===== src/rtl/prog_loader.sv =====
// Stream-driven program/data loader: parses header/base/data blocks into IMEM/DMEM
// writes and holds the core in reset until a LAST block has fully landed.
module prog_loader #(
  parameter int unsigned DATA_W  = 32,
  parameter int unsigned IMEM_AW = 10,
  parameter int unsigned DMEM_AW = 10
) (
  input  logic               clk,
  input  logic               rst_n,
  input  logic               start,
  input  logic               s_valid,
  output logic               s_ready,
  input  logic [DATA_W-1:0]  s_data,
  output logic               imem_we,
  output logic [IMEM_AW-1:0] imem_addr,
  output logic [DATA_W-1:0]  imem_wdata,
  output logic               dmem_we,
  output logic [DMEM_AW-1:0] dmem_addr,
  output logic [DATA_W-1:0]  dmem_wdata,
  output logic               core_rst_n,
  output logic               busy,
  output logic               done,
  output logic               err,
  output logic [31:0]        loaded_words
);

  localparam int unsigned AW_MAX = (IMEM_AW > DMEM_AW) ? IMEM_AW : DMEM_AW;
  localparam int unsigned SUM_W  = AW_MAX + 17;

  // S_WRAP holds release of core reset until the final write strobe has been issued.
  typedef enum logic [2:0] {
    S_IDLE,
    S_HDR,
    S_ADDR,
    S_DATA,
    S_WRAP,
    S_DONE,
    S_ERR
  } state_t;

  state_t              state, state_n;
  logic                blk_last;
  logic                blk_tgt;
  logic [15:0]         blk_n;
  logic [15:0]         remain;
  logic [AW_MAX-1:0]   cur_addr;
  logic [AW_MAX-1:0]   base_bits;
  logic [SUM_W-1:0]    base_sum;
  logic [SUM_W-1:0]    limit;
  logic                range_bad;
  logic                accept;
  logic                session_start;

  assign s_ready    = (state == S_HDR) || (state == S_ADDR) || (state == S_DATA);
  assign busy       = s_ready || (state == S_WRAP);
  assign done       = (state == S_DONE);
  assign core_rst_n = (state == S_DONE);
  assign err        = (state == S_ERR);

  assign accept        = s_valid && s_ready;
  assign session_start = start && ((state == S_IDLE) || (state == S_DONE) || (state == S_ERR));

  always_comb begin
    base_bits = '0;
    limit     = '0;
    if (blk_tgt) begin
      base_bits = AW_MAX'(s_data[DMEM_AW-1:0]);
      limit     = SUM_W'(1) << DMEM_AW;
    end else begin
      base_bits = AW_MAX'(s_data[IMEM_AW-1:0]);
      limit     = SUM_W'(1) << IMEM_AW;
    end
    base_sum  = SUM_W'(base_bits) + SUM_W'(blk_n);
    range_bad = (base_sum > limit);
  end

  always_ff @(posedge clk) begin
    if (!rst_n) state <= S_IDLE;
    else        state <= state_n;
  end

  always_comb begin
    state_n = state;
    case (state)
      S_IDLE: if (start) state_n = S_HDR;
      S_HDR:  if (accept) state_n = S_ADDR;
      S_ADDR: begin
        if (accept) begin
          if (range_bad)         state_n = S_ERR;
          else if (blk_n == '0)  state_n = blk_last ? S_DONE : S_HDR;
          else                   state_n = S_DATA;
        end
      end
      S_DATA: if (accept && (remain == 16'd1)) state_n = blk_last ? S_WRAP : S_HDR;
      S_WRAP: state_n = S_DONE;
      S_DONE: if (start) state_n = S_HDR;
      S_ERR:  if (start) state_n = S_HDR;
      default: state_n = S_IDLE;
    endcase
  end

  always_ff @(posedge clk) begin
    if (!rst_n) begin
      blk_last     <= 1'b0;
      blk_tgt      <= 1'b0;
      blk_n        <= '0;
      remain       <= '0;
      cur_addr     <= '0;
      imem_we      <= 1'b0;
      imem_addr    <= '0;
      imem_wdata   <= '0;
      dmem_we      <= 1'b0;
      dmem_addr    <= '0;
      dmem_wdata   <= '0;
      loaded_words <= '0;
    end else begin
      imem_we <= 1'b0;
      dmem_we <= 1'b0;
      if (session_start) loaded_words <= '0;
      if (accept && (state == S_HDR)) begin
        blk_last <= s_data[31];
        blk_tgt  <= s_data[30];
        blk_n    <= s_data[15:0];
      end
      if (accept && (state == S_ADDR)) begin
        cur_addr <= base_bits;
        remain   <= blk_n;
      end
      if (accept && (state == S_DATA)) begin
        if (blk_tgt) begin
          dmem_we    <= 1'b1;
          dmem_addr  <= cur_addr[DMEM_AW-1:0];
          dmem_wdata <= s_data;
        end else begin
          imem_we    <= 1'b1;
          imem_addr  <= cur_addr[IMEM_AW-1:0];
          imem_wdata <= s_data;
        end
        cur_addr     <= cur_addr + 1'b1;
        remain       <= remain - 16'd1;
        loaded_words <= loaded_words + 32'd1;
      end
    end
  end

endmodule


===== config.mk =====
export PLATFORM = ihp-sg13g2
export DESIGN_NAME = prog_loader
export DESIGN_NICKNAME = d
export VERILOG_FILES = /design/src/rtl/prog_loader.sv
export SDC_FILE = /design/constraint.sdc
export NUM_CORES = 1
export LEC_CHECK = 0
export BUFFER_PORTS_ARGS = -buffer_cell sg13g2_buf_2
export CAP_MARGIN = 15
export CORE_MARGIN = 20
export CORE_UTILIZATION = 61
export DETAILED_ROUTE_END_ITERATION = 7
export PLACE_DENSITY = 0.95
export SYNTH_ARGS = -nofsm -noshare
export SYNTH_HDL_FRONTEND = slang
export SYNTH_SLANG_ARGS = --single-unit

===== constraint.sdc =====
create_clock -name clk -period 4.31 [get_ports clk]
set_input_delay 0.6465 -clock clk [delete_from_list [all_inputs] [get_ports clk]]
set_output_delay 0.6465 -clock clk [all_outputs]
set_load 0.01 [all_outputs]

# Word-level counts from Yosys, hierarchy flattened

Cells that the tools add are included.

Logic and storage cells: 67
Output and inout bits: 123
Bits in registers: 165
Input port bits: 36

Reductions and logical operators: 20
Bitwise gates (word level): 1
$lt $le $gt $ge: 1
Equal/unequal tests: 11
Add/subtract/negate cells: 4
Mux-type cells: 17

Operators with widths:

| cell                  | count |
|---|---|
| $mux 32               | 2 |
| $add 32x1->32 const B | 1 |
| $mux 16               | 2 |
| $mux 3                | 8 |
| $mux 10               | 2 |
| $add 10x16->17        | 1 |
| $gt 17x11->1 const B  | 1 |
| $eq 16x1->1 const B   | 1 |
| $logic_not 16->1      | 1 |
| $sub 16x1->16 const B | 1 |
| $pmux 3 s5            | 1 |
| $add 10x1->10 const B | 1 |
| $eq 3x3->1 const B    | 3 |
| $eq 3x2->1 const B    | 2 |
| $logic_and 1x1->1     | 6 |
| $reduce_and 2->1      | 3 |
| $logic_or 1x1->1      | 5 |
| $ne 2x1->1 const B    | 2 |
| $ne 2x2->1 const B    | 2 |
| $reduce_and 4->1      | 1 |
| $reduce_bool 2->1     | 2 |
| $eq 3x1->1 const B    | 1 |
| $logic_not 3->1       | 1 |
| $reduce_or 3->1       | 1 |
| other kinds (2)       | 3 |

# Depth between registers and ports, before layout

Gate-level depths: netlist of run 1.

Word-level depth: 7
Depth in mapped cells: 11
Depth with buffers taken out: 8

# Worst setup path before layout of run 1

Ideal clock, no wire load.

Path kind: input to register
Start: input port s_valid
End: register loaded_words[31]
Buffers on the path: 2
Required time: 4.184 ns
Library setup time: 0.126 ns
Path slack: 2.125 ns
Arrival: 2.058 ns
Cell stages on the path: 10
Cell sequence: nand3b_1 -> buf_2 -> nor4_2 -> nand4_1 -> nor4_2 -> and4_1 -> buf_2 -> nand4_1 -> or2_1 -> a21oi_1

Longest elaborated chain between the ends: 3
Elaborated cells on any way between the ends: 4
Classes of those cells: 1 x mux; 3 x reduce/logical

Ends and longest elaborated chain:

| what                                                | line | source |
|---|---|---|
| start: declaration                                  | 11   | `input logic s_valid,` |
| $logic_and 1x1->1 (*)                               | 60   | `assign accept = s_valid && s_ready;` |
| $logic_and 1x1->1 (*)                               | 129  | `if (accept && (state == S_DATA)) begin` |
| $mux 32 / $reduce_bool 2->1 (equally long branches) | -    |  |
| end signal: assignment                              | 141  | `loaded_words <= loaded_words + 32'd1;` |
| end: declaration                                    | 24   | `output logic [31:0] loaded_words` |

Mark *: on every way between the ends. The rest lies on a longest branch, timed or not.
A chain may end at the register's enable or synchronous reset.

# Worst setup path after layout of run 1

Start: input port s_data[5]
End: register state[0]

Longest elaborated chain between the ends: 5

Ends and longest elaborated chain:

| what                   | line | source |
|---|---|---|
| start: declaration     | 13   | `input logic [DATA_W-1:0] s_data,` |
| $add 10x16->17         | 73   | `base_sum = SUM_W'(base_bits) + SUM_W'(blk_n);` |
| $gt 17x11->1           | 74   | `range_bad = (base_sum > limit);` |
| $mux 3                 | 89   | `if (range_bad) state_n = S_ERR;` |
| $mux 3                 | 88   | `if (accept) begin` |
| $pmux 3 s5             | 84   | `case (state)` |
| end signal: assignment | 79   | `else state <= state_n;` |
| end: declaration       | 41   | `state_t state, state_n;` |

Every way passes these cells. The select of a mux whose other input is x is not followed.

==> results of run 1 <==
[routing by layer]
layer | vias to the layer above | part of all wire [%]
Metal1 | 4192 | -
Metal2 | 3920 | 50
Metal3 | 451 | 43
Metal4 | 12 | 6.5
Metal5 | - | 0.26
[tightest hold or removal path: stages (launching register included)]
cell and delay, ns:
dfrbpq_1 0.17, o21ai_1 0.04, a21oi_1 0.05
[state kept, by name, summed over array words and instances, names as in the netlist]
register      flops
dmem_wdata       32
imem_wdata       32
loaded_words     32
blk_n            16
remain           16
cur_addr         10
dmem_addr        10
imem_addr        10
state             3
blk_last          1
blk_tgt           1
dmem_we           1
imem_we           1
[cells in the mapped netlist, drive strengths merged (9+ instances only)]
| master | n | area (um^2) |
|---|---|---|
| dfrbpq | 165 | 8080 |
| a21oi | 153 | 1390 |
| nand2 | 151 | 1100 |
| buf | 108 | 807 |
| o21ai | 97 | 880 |
| nand2b | 56 | 508 |
| nor2 | 52 | 381 |
| nand3 | 40 | 363 |
| and2 | 27 | 245 |
| nor3 | 23 | 209 |
| inv | 21 | 116 |
| a22oi | 20 | 217 |
| mux2 | 18 | 327 |
| nand4 | 17 | 185 |
| nor4 | 14 | 174 |
| or2 | 12 | 109 |
| a221oi | 9 | 131 |
| nor2b | 9 | 81.6 |
[kinds of logic after synthesis]
group / count (synthesis)
and+or+nand+nor: 421
AOI/OAI and AO/OA: 282
DFF: 165
buffers and inverters: 129
muxes: 18
xor gates and xnor gates: 11
other: 1
[report_power, final]
part / total [mW] / internal (mW) / switching, mW
Combinational: 0.689 / 0.238 / 0.451
Sequential: 2.26 / 2.19 / 0.0740
Clock: 1.63 / 1.10 / 0.525
Total: 4.58 / 3.53 / 1.05
[stage by stage]
step,std cells,total power [mW],util [%],setup slack (ns)
3_5_place_dp,1330,2.94,73.4,1.82
6_report,1384,4.58,79.6,2.11
2_1_floorplan,1191,2.75,-,2.13
4_1_cts,1384,4.57,79.6,2.21
3_3_place_gp,1330,2.92,73.4,1.91
5_1_grt,1384,4.73,79.6,2.02
[layout make-up]
| type | count | area (um^2) | share of cell area [%] |
|---|---|---|---|
| tie | 165 | 1200 | 6.06 |
| timing repair buffer | 247 | 2080 | 10.5 |
| sequential | 165 | 8080 | 40.9 |
| clock buffer | 49 | 1500 | 7.61 |
| inverter | 21 | 116 | 0.587 |
| clock inverter | 5 | 27.2 | 0.138 |
| multi-input combinational | 732 | 6760 | 34.2 |
[cell usage in the layout (no fill, tap or decap), types with 3 or more instances in the layout]
cell type and n:
xnor2_1 6, nor4_1 12, nor2b_1 9, or2_1 12, and3_1 3, buf_16 16, buf_2 158, nor3_1 23
xor2_1 5, tiehi 165, or3_1 4, nand3b_1 6, a21oi_1 153, nand4_1 17, inv_1 25, dfrbpq_1 165
a22oi_1 20, and4_1 5, and2_1 27, o21ai_1 97, a21o_1 3, nand2b_1 56, buf_8 33, mux2_1 18
nand2_1 151, buf_1 89, a221oi_1 9, nor2_1 51, nand3_1 40
[worst max path at each step]
stage,startpoint,to,cells after the start
after floorplan,s_valid,loaded_words[31],10
after global placement,s_data[5],state[0],10
after detailed placement,s_data[5],state[0],10
after CTS,s_data[5],state[0],10
after global routing,s_data[5],state[0],10
final,s_data[5],state[0],10
==> results.md, run 1 <==
* Metal3 wire len at 15900 um
* Fin crit period at 2.20 ns
* Maximum vdd drop at 3.41 mV
* Wire per inst at 26.5 um
* Crit-path leading delay family: simple AND/OR/NAND/NOR gates
* Vias in the first global route at 8266
* Share of layout cells above drive strength 1 at 15.2%
* Clk Latency, worst-skew pair at 0.37 ns
* Core footprint at 24800 um^2
* Layout Nets at 1417
* Worst-path fanout max at 8
* RSZ-0062 raised after global routing: false
* Slew HR at 86.0%
* Area Overhead vs Synth at 25.3%
* Worst r2r path cells at 8
* P_leak at 458 nW
* H-tree depth at 5
* Reg clk slew, reported paths at 0.03 ns
* Yosys warns at 1
* CP arrival at 2.45 ns
* # setup viols final at 0
* # rows at 41
* Die Y at 201 um
* R2r setup slk at 2.25 ns
* Vias post-DR at 8575
* Post-synthesis compound-gate area fraction at 16.8%
* Die width at 201 um
* TritonRoute pass-1 iters at 5
* Tap Count at 0
* Vias per cell at 6.20
* Placed Area at 18200 um^2
* Final slew viol count at 0
* Metal4 usage at 0.288%
* Layout Skew at 0.00762 ns
* Simple-gate share of the synthesized area at 22.9%
* GRT Resource Usage Total at 11.9%
* CTS Hold Buffers Added at 0
* Reg2reg start: state[1]
* Metal3 Usage GRT at 18.4%
* Port bufs at 158
* Critical Path Source Type: input port
* Clk sink count at 165
* Worst setup EP type: register
* HP Start: imem_wdata[25]
* Max Cap Viol at 0
* Max frequency at 0.454 GHz
* Maximum buffer depth of the clock tree at 3
* Cell Area, Synth at 15800 um^2
* Post-route ant nets at 0
* Worst Path Required at 4.56 ns
* Sequential fraction of the synthesis area at 51.3%
* WHS Endpoint: imem_wdata[25]
* Iter 0 DRT Violations at 715
* Setup_tns at 0 ns
* Worst path cell trace: buf_2, buf_1, nor4_1, o21ai_1, a221oi_1, nand4_1, nor4_1, a21oi_1, nor4_1, a21o_1
* # Post-CTS Setup Buffers at 0
* Worst Hold Class: register to register
* Final wirelength at 36700 um
* Worst stage delay on the critical path at 0.32 ns
* RD Place Congestion at 0.569
* Hpwl dp at 27300 um
* Post-synthesis mux area share at 2.07%
* Top cell by count, worst path: nor4_1
* Num CTS Buffers at 49
* Die area at 40300 um^2
* Hold WS at 0.307 ns
* Power density cells at 232 nW/um^2
* Hold Path Depth at 2
* Slew at the pin closest to its max-slew limit at 0.350 ns
* RR Endpoint: loaded_words[31]
* GRT overflow at 0
* XOR/XNOR Fraction of Synth Area at 1.01%
* Largest net degree at the start of global routing at 17
* Ant. Diodes at 0
* Initial antenna violation count at 0
* Post-CTS sizing at 0
* Failing checks: fanout limit
* Post-synth top flop: dfrbpq_1
* Layer with the highest usage: Metal2
* Buf/Inv on CP at 2
* Max stage delay cell, worst path: nor4_1
* Fin area at 19800 um^2
* Path type of the worst setup path: input port to register
* First-pass GRT wire length at 56000 um
* Avg Cell Area, Syn at 15.4 um^2
* Max-fanout violation count at 1
* Tcrit/Tclk final at 51.1%
* Synth Instances at 1027
* Filler Cells Inserted at 950
* CTS tree: done
* Initial Utilization at 63.5%
* DR WL Metal4 at 2390 um
* Outcome: finished, violations left
* Metal2 Use GR at 30.3%
* Drc violations at 0
* Synth unique cells at 32
* I/O pin count at 159
* Root Buffer: buf_8
* Final hold violation count at 0
* #FFs+latches synth at 165
* Combinational family with the most area after synthesis: simple AND/OR/NAND/NOR gates
* Metal2 Wirelength at 18300 um
Note: power is estimated with default switching activity, not from simulation.
==> inputs of run 2 (changes only) <==
- CORE_UTILIZATION: 61 -> 57
- PLACE_DENSITY: 0.95 -> 0.92
- clock period: 4.31 -> 2.16 ns (I/O delays scaled with it)
==> run 2 against run 1 <==
Compared with the run above:
- the run still ends with fanout limit unresolved
- sequential cell count unchanged
- non-clock buffer count grew 15
- largest cell class unchanged
- critical path depth is 1 lower
- clock skew grew 0.0012 ns
- count of clock-buffer cells in the layout unchanged
- die area up 5.6%
==> results.md, run 2 (same netlist as run 1, synthesis figures left out) <==
* Outcome: finished, violations left
* Failing checks: fanout limit
* Drc violations at 0 (unchanged)
* Largest net degree at the start of global routing at 17 (unchanged)
* Max-fanout violation count at 1 (unchanged)
* GRT Resource Usage Total at 11.6% (-0.27 points)
* Clk Latency, worst-skew pair at 0.38 ns (about the same)
* Ant. Diodes at 0 (unchanged)
* Num CTS Buffers at 49 (unchanged)
* Metal3 wire len at 15700 um (-1.1%)
* Max frequency at 0.523 GHz
* Fin crit period at 1.91 ns
* Wire per inst at 26.6 um (+0.33%)
* Fin area at 19900 um^2 (+0.72%)
* Die area at 42600 um^2 (+5.6%)
* Worst Hold Class: input port to register
* Iter 0 DRT Violations at 666 (-6.9%)
* Slew HR at 86.1% (about the same)
* Final hold violation count at 0 (unchanged)
* RD Place Congestion at 0.557 (-2.0%)
* Setup_tns at 0 ns (unchanged)
* # Post-CTS Setup Buffers at 0 (unchanged)
* Maximum vdd drop at 7.15 mV (+110%)
* Path type of the worst setup path: register to register
* Critical Path Source Type: register
* CTS Hold Buffers Added at 0 (unchanged)
* Top Registers: dmem_wdata x32, imem_wdata x32, loaded_words x32
* Post-CTS sizing at 0 (unchanged)
* # rows at 43 (+4.9%)
* Metal2 Wirelength at 18900 um (+3.2%)
* Maximum buffer depth of the clock tree at 3 (unchanged)
* DR WL Metal4 at 2560 um (+7.0%)
* Power density cells at 459 nW/um^2 (+98%)
* Vias per cell at 6.13 (-1.0%)
* Die width at 206 um (+2.8%)
* Slew at the pin closest to its max-slew limit at 0.349 ns (-0.00165 ns)
* P_leak at 575 nW (+26%)
* Root Buffer: buf_8
* Placed Area at 18400 um^2 (+0.67%)
* TritonRoute pass-1 iters at 8 (+3)
* Vias in the first global route at 8301 (+0.42%)
* Tcrit/Tclk final at 88.5%
* Hpwl dp at 27700 um (+1.5%)
* Tap Count at 0 (unchanged)
* RSZ-0062 raised after global routing: false
* Core footprint at 27000 um^2 (+8.6%)
* Layout Skew at 0.00879 ns (+0.00117 ns)
* H-tree depth at 5 (unchanged)
* Final wirelength at 37200 um (+1.4%)
* Worst Path Required at 2.42 ns (-2.14 ns)
* CTS tree: done
* Max Cap Viol at 0 (unchanged)
* Worst-path fanout max at 6 (-2)
* Initial antenna violation count at 0 (unchanged)
* Layout Nets at 1432 (+1.1%)
* Reg clk slew, reported paths at 0.03 ns (about the same)
* Most frequent cells in the layout: dfrbpq_1, tiehi, buf_2
* Port bufs at 158 (unchanged)
* GRT overflow at 0 (unchanged)
* Share of layout cells above drive strength 1 at 15.5% (+0.27 points)
* Hold WS at 0.130 ns (-0.177 ns)
* Die Y at 206 um (+2.8%)
* Vias post-DR at 8579 (+0.047%)
* CP arrival at 2.17 ns (-0.28 ns)
* Area Overhead vs Synth at 26.2%
* Final slew viol count at 0 (unchanged)
* # setup viols final at 0 (unchanged)
* Post-route ant nets at 0 (unchanged)
* Initial Utilization at 58.4% (-5.1 points)
* Clk sink count at 165 (unchanged)
* I/O pin count at 159 (unchanged)
* First-pass GRT wire length at 57400 um (+2.6%)
* Worst setup EP type: register
==> run 2: worst paths after layout <==
| path | cells past startpoint | slack [ns] | startpoint | to |
|---|---|---|---|---|
| worst max-delay path | 9 | 0.25 | blk_n[5] | state[0] |
| worst min-delay path | 3 | 0.13 | s_data[16] | imem_wdata[16] |
| worst min register to register | 2 | 0.30 | dmem_wdata[12] | dmem_wdata[12] |
| worst max register to register | 9 | 0.25 | blk_n[5] | state[0] |
==> run 2: metrics by stage <==
stage          utilization, %  power [mW]  worst slack (ns)  cells
2_1_floorplan               -        5.48             0.298   1191
3_3_place_gp             68.0        5.84             0.175   1345
3_5_place_dp             68.0        5.89          -0.00324   1345
4_1_cts                  73.7        9.10             0.137   1399
5_1_grt                  73.8        9.43            0.0737   1399
6_report                 73.8        9.14             0.248   1399
==> run 2: where the power goes <==
part,total [mW],internal (mW),switching (mW)
clock network,3.22,2.20,1.02
registers,4.51,4.37,0.140
logic,1.41,0.487,0.919
==> run 2: layout make-up <==
cell class,instances,area [um^2]
multi-input combinational,732,6780
clock inverter,5,27.2
sequential,165,8080
timing repair buffer,262,2200
tie,165,1200
inverter,21,116
fill,1175,7090
clock buffer,49,1500
==> run 2: worst max-delay path: stages, from the launching register on <==
cell,delay (ns)
dfrbpq_1,0.24
nor4_1,0.27
o21ai_1,0.09
a221oi_1,0.18
nand4_1,0.25
nor3_1,0.21
a21oi_1,0.14
nor4_2,0.20
buf_1,0.13
a21o_1,0.10
==> run 2: layer usage <==
metal / GRT usage [%] / up-vias / share of wire [%]
Metal3: 17.2 / 458 / 42
Metal4: 0.601 / 6 / 6.9
Metal1: - / 4229 / -
Metal2: 30.3 / 3886 / 51
Metal5: 0 / - / 0.12
==> inputs of run 3 (changes only) <==
- ABC_AREA: default -> 1
- CORE_UTILIZATION: 57 -> 56
- MAX_ROUTING_LAYER: default -> Metal4
==> run 3 against run 2 <==
Compared with the run above:
- the run still ends with fanout limit unresolved
- sequential share of layout area grew 1.9 points
- global-route usage rose by 3.1 points
- sequential power grew 3%
- wire length shrank 12%
- final cell count down 1.7%
- clock power about the same
- setup slack lost 0.067 ns
- count of clock-buffer cells in the layout is the same
- combinational power decreased by 11%
- worst hold slack improved by 0.036 ns
- largest cell class unchanged
- highest routed layer is now Metal4
==> results.md, run 3 <==
* Port bufs at 158 (unchanged)
* Largest net degree at the start of global routing at 17 (unchanged)
* Cell Area, Synth at 14700 um^2 (-7.1%)
* Max Cap Viol at 0 (unchanged)
* Maximum vdd drop at 13.3 mV (+86%)
* Worst setup EP type: register
* Crit-path leading delay family: simple AND/OR/NAND/NOR gates
* R2r setup slk at 0.18 ns (-0.07 ns)
* Reg clk slew, reported paths at 0.03 ns (about the same)
* Die width at 202 um (-2.2%)
* Drc violations at 0 (unchanged)
* Tcrit/Tclk final at 91.6% (+3.1 points)
* Slew HR at 82.8% (-3.3 points)
* Failing checks: fanout limit
* HP Start: s_data[26]
* GRT Resource Usage Total at 14.8% (+3.1 points)
* TritonRoute pass-1 iters at 5 (-3)
* Post-layout util at 74.3% (+0.57 points)
* Wire per inst at 23.8 um (-11%)
* CTS tree: done
* Reg2reg start: loaded_words[0]
* P_leak at 542 nW (-5.6%)
* Most frequent cell after synthesis: inv_1
* Die area at 40700 um^2 (-4.4%)
* Final slew viol count at 0 (unchanged)
* Worst Path Required at 2.41 ns (about the same)
* Commonest non-fill, non-tap cell in the layout: inv_1
* Hpwl dp at 25000 um (-9.5%)
* Metal2 Wirelength at 16700 um (-12%)
* Simple-gate share of the synthesized area at 14.6% (-8.4 points)
* Iter 0 DRT Violations at 477 (-28%)
* Final wirelength at 32700 um (-12%)
* Most frequent cells in the layout: inv_1, dfrbpq_1, tiehi
* Post-synthesis mux area share at 0% (-2.1 points)
* Power density cells at 478 nW/um^2 (+4.1%)
* # rows at 42 (-2.3%)
* Setup_tns at 0 ns (unchanged)
* Core footprint at 25600 um^2 (-5.1%)
* Worst-path fanout max at 5 (-1)
* H-tree depth at 5 (unchanged)
* Sequential fraction of the synthesis area at 55.2% (+3.9 points)
* Fin crit period at 1.98 ns (+0.0669 ns)
* XOR/XNOR Fraction of Synth Area at 0.594% (-0.42 points)
* Post-synthesis compound-gate area fraction at 20.5% (+3.6 points)
* First-pass GRT wire length at 51500 um (-10%)
* Yosys warns at 1 (unchanged)
* Vias post-DR at 7905 (-7.9%)
* Layout Nets at 1408 (-1.7%)
* Final hold violation count at 0 (unchanged)
* Area Overhead vs Synth at 29.9%
* Final worst setup slack at 0.181 ns (-0.0669 ns)
* Top cell type's share of synthesized area at 55.2% (+3.9 points)
* Critical Path Source Type: register
* Post-synth top flop: dfrbpq_1
* CTS Hold Buffers Added at 0 (unchanged)
* Synth Instances at 969 (-5.6%)
* RR Endpoint: loaded_words[25]
* Vias in the first global route at 7764 (-6.5%)
* Worst path cell trace: nand2_2, nor3_2, nand3_1, nor3_2, nand4_1, buf_2, nor3_2, nand4_1, nor3_2, nand2_2, nor3_2, nand2_1, nand2_1, nor2b_2
* WHS Endpoint: imem_wdata[26]
* Num CTS Buffers at 49 (unchanged)
* #FFs+latches synth at 165 (unchanged)
* Layout Skew at 0.00491 ns (-0.00388 ns)
* Synth top area cells: dfrbpq_1, a21oi_1, o21ai_1, inv_1, nand2_1
* Hold Path Depth at 3 (unchanged)
* Root Buffer: buf_8
* Outcome: finished, violations left
* Most common library cells after synthesis: inv_1, dfrbpq_1, a21oi_1, o21ai_1, nand2_1
* I/O pin count at 159 (unchanged)
* Path type of the worst setup path: register to register
* Worst Setup SP: loaded_words[0]
* Die Y at 202 um (-2.2%)
* Vias per cell at 5.75 (-6.2%)
* Tap Count at 0 (unchanged)
* Placed cell count at 1313 (-2.4%)
* Top Registers: dmem_wdata x32, imem_wdata x32, loaded_words x32
* Clk sink count at 165 (unchanged)
* Max-fanout violation count at 1 (unchanged)
* Worst r2r path cells at 14 (+5)
* Share of layout cells above drive strength 1 at 16.5% (+1.0 points)
* GRT overflow at 0 (unchanged)
* Max stage delay cell, worst path: dfrbpq_1
* Combinational family with the most area after synthesis: compound AO/OA/AOI/OAI gates
* Maximum buffer depth of the clock tree at 3 (unchanged)
* DR WL Metal4 at 2060 um (-19%)
* Initial antenna violation count at 0 (unchanged)
* Top cell by count, worst path: nor3_2
* Ant. Diodes at 0 (unchanged)
* Slew at the pin closest to its max-slew limit at 0.431 ns (+0.0821 ns)
* Post-route ant nets at 0 (unchanged)
* Pre-CTS WS at 0.0611 ns (+0.0643 ns)
* Worst Hold Class: input port to register
* RD Place Congestion at 0.738 (+32%)
* Finished Layout Cells at 1375 (-1.7%)
* Yosys top cell by area: dfrbpq_1
* Avg Cell Area, Syn at 15.1 um^2 (-1.5%)
* Metal3 wire len at 13900 um (-11%)
* Initial Utilization at 57.2% (-1.2 points)
* CP arrival at 2.22 ns (+0.05 ns)
* # setup viols final at 0 (unchanged)
* Synth unique cells at 30 (-6.3%)
* Max frequency at 0.505 GHz (-3.4%)
* Worst stage delay on the critical path at 0.22 ns (-0.05 ns)
* Buf/Inv on CP at 1 (unchanged)
* Clk Latency, worst-skew pair at 0.37 ns (about the same)
run 3: changes by cell type in the layout (fill, tap and decap cells not counted), moves of 9 or more:
| cell | previous run | this run |
|---|---|---|
| nand2b_1 | 56 | 9 |
| inv_1 | 25 | 170 |
| a221oi_1 | 9 | 26 |
| nand2_1 | 151 | 113 |
| mux2_1 | 18 | 0 |
| a22oi_1 | 20 | 5 |
| nand4_1 | 17 | 8 |
| nor2_1 | 51 | 62 |
| buf_1 | 100 | 85 |
| o21ai_1 | 97 | 135 |
| nand3_1 | 40 | 12 |
| or2_1 | 12 | 0 |
| and2_1 | 27 | 4 |
run 3: repair_timing:
item                                    CTS  global route
endpoints found under the hold margin     0             0
endpoints found under the setup margin    0             7
setup buffers                             0             8
resized for setup                         0             2
run 3: routing by layer:
metal | GRT usage, % | part of all wire (%)
Metal2 | 27.6 | 51
Metal4 | 0.301 | 6.3
Metal5 | - | 0
Metal3 | 16.0 | 43
run 3: area by class of cell:
cell class,count,area [um^2]
tie cells,165,1200
multi-input cells,578,5220
flip-flops and latches,165,8080
clock buffers,49,1500
inverters,167,913
clock inverters,5,27.2
fillers,1093,6570
repair buffers,246,2080
run 3: worst register-to-register path, stage delays in order, from the launching register on:
cell	delay [ns]
dfrbpq_1	0.22
nand2_2	0.10
nor3_2	0.16
nand3_1	0.15
nor3_2	0.11
nand4_1	0.10
buf_2	0.11
nor3_2	0.11
nand4_1	0.15
nor3_2	0.14
nand2_2	0.10
nor3_2	0.15
nand2_1	0.10
nand2_1	0.05
nor2b_2	0.10
run 3: logic make-up after synthesis:
logic type / after synthesis
AND/OR/NAND/NOR: 259
flip-flops: 165
AO/OA/AOI/OAI: 313
buffers and inverters: 225
other: 1
XOR/XNOR: 6
run 3: worst max-delay path by stage:
stage	end	slack (ns)	cells after the start
2_1_floorplan	loaded_words[25]	0.26	13
3_3_place_gp	loaded_words[25]	0.19	14
3_5_place_dp	loaded_words[25]	0.06	14
4_1_cts	loaded_words[25]	0.07	15
5_1_grt	loaded_words[31]	-0.02	15
6_report	loaded_words[25]	0.18	14
run 3: power by group:
group | switching (mW) | total, mW | internal, mW
logic | 0.835 | 1.25 | 0.413
registers | 0.142 | 4.63 | 4.49
clock network | 1.01 | 3.21 | 2.20
run 3: through the flow:
stage               cell area, um^2  power (mW)  hold WS [ns]
floorplan                     15800        5.45         0.277
global placement              17400        5.81         0.274
detailed placement            17400        5.87         0.278
CTS                           19000        9.08         0.148
global route                  19000        9.41         0.135
finish                        19000        9.09         0.166
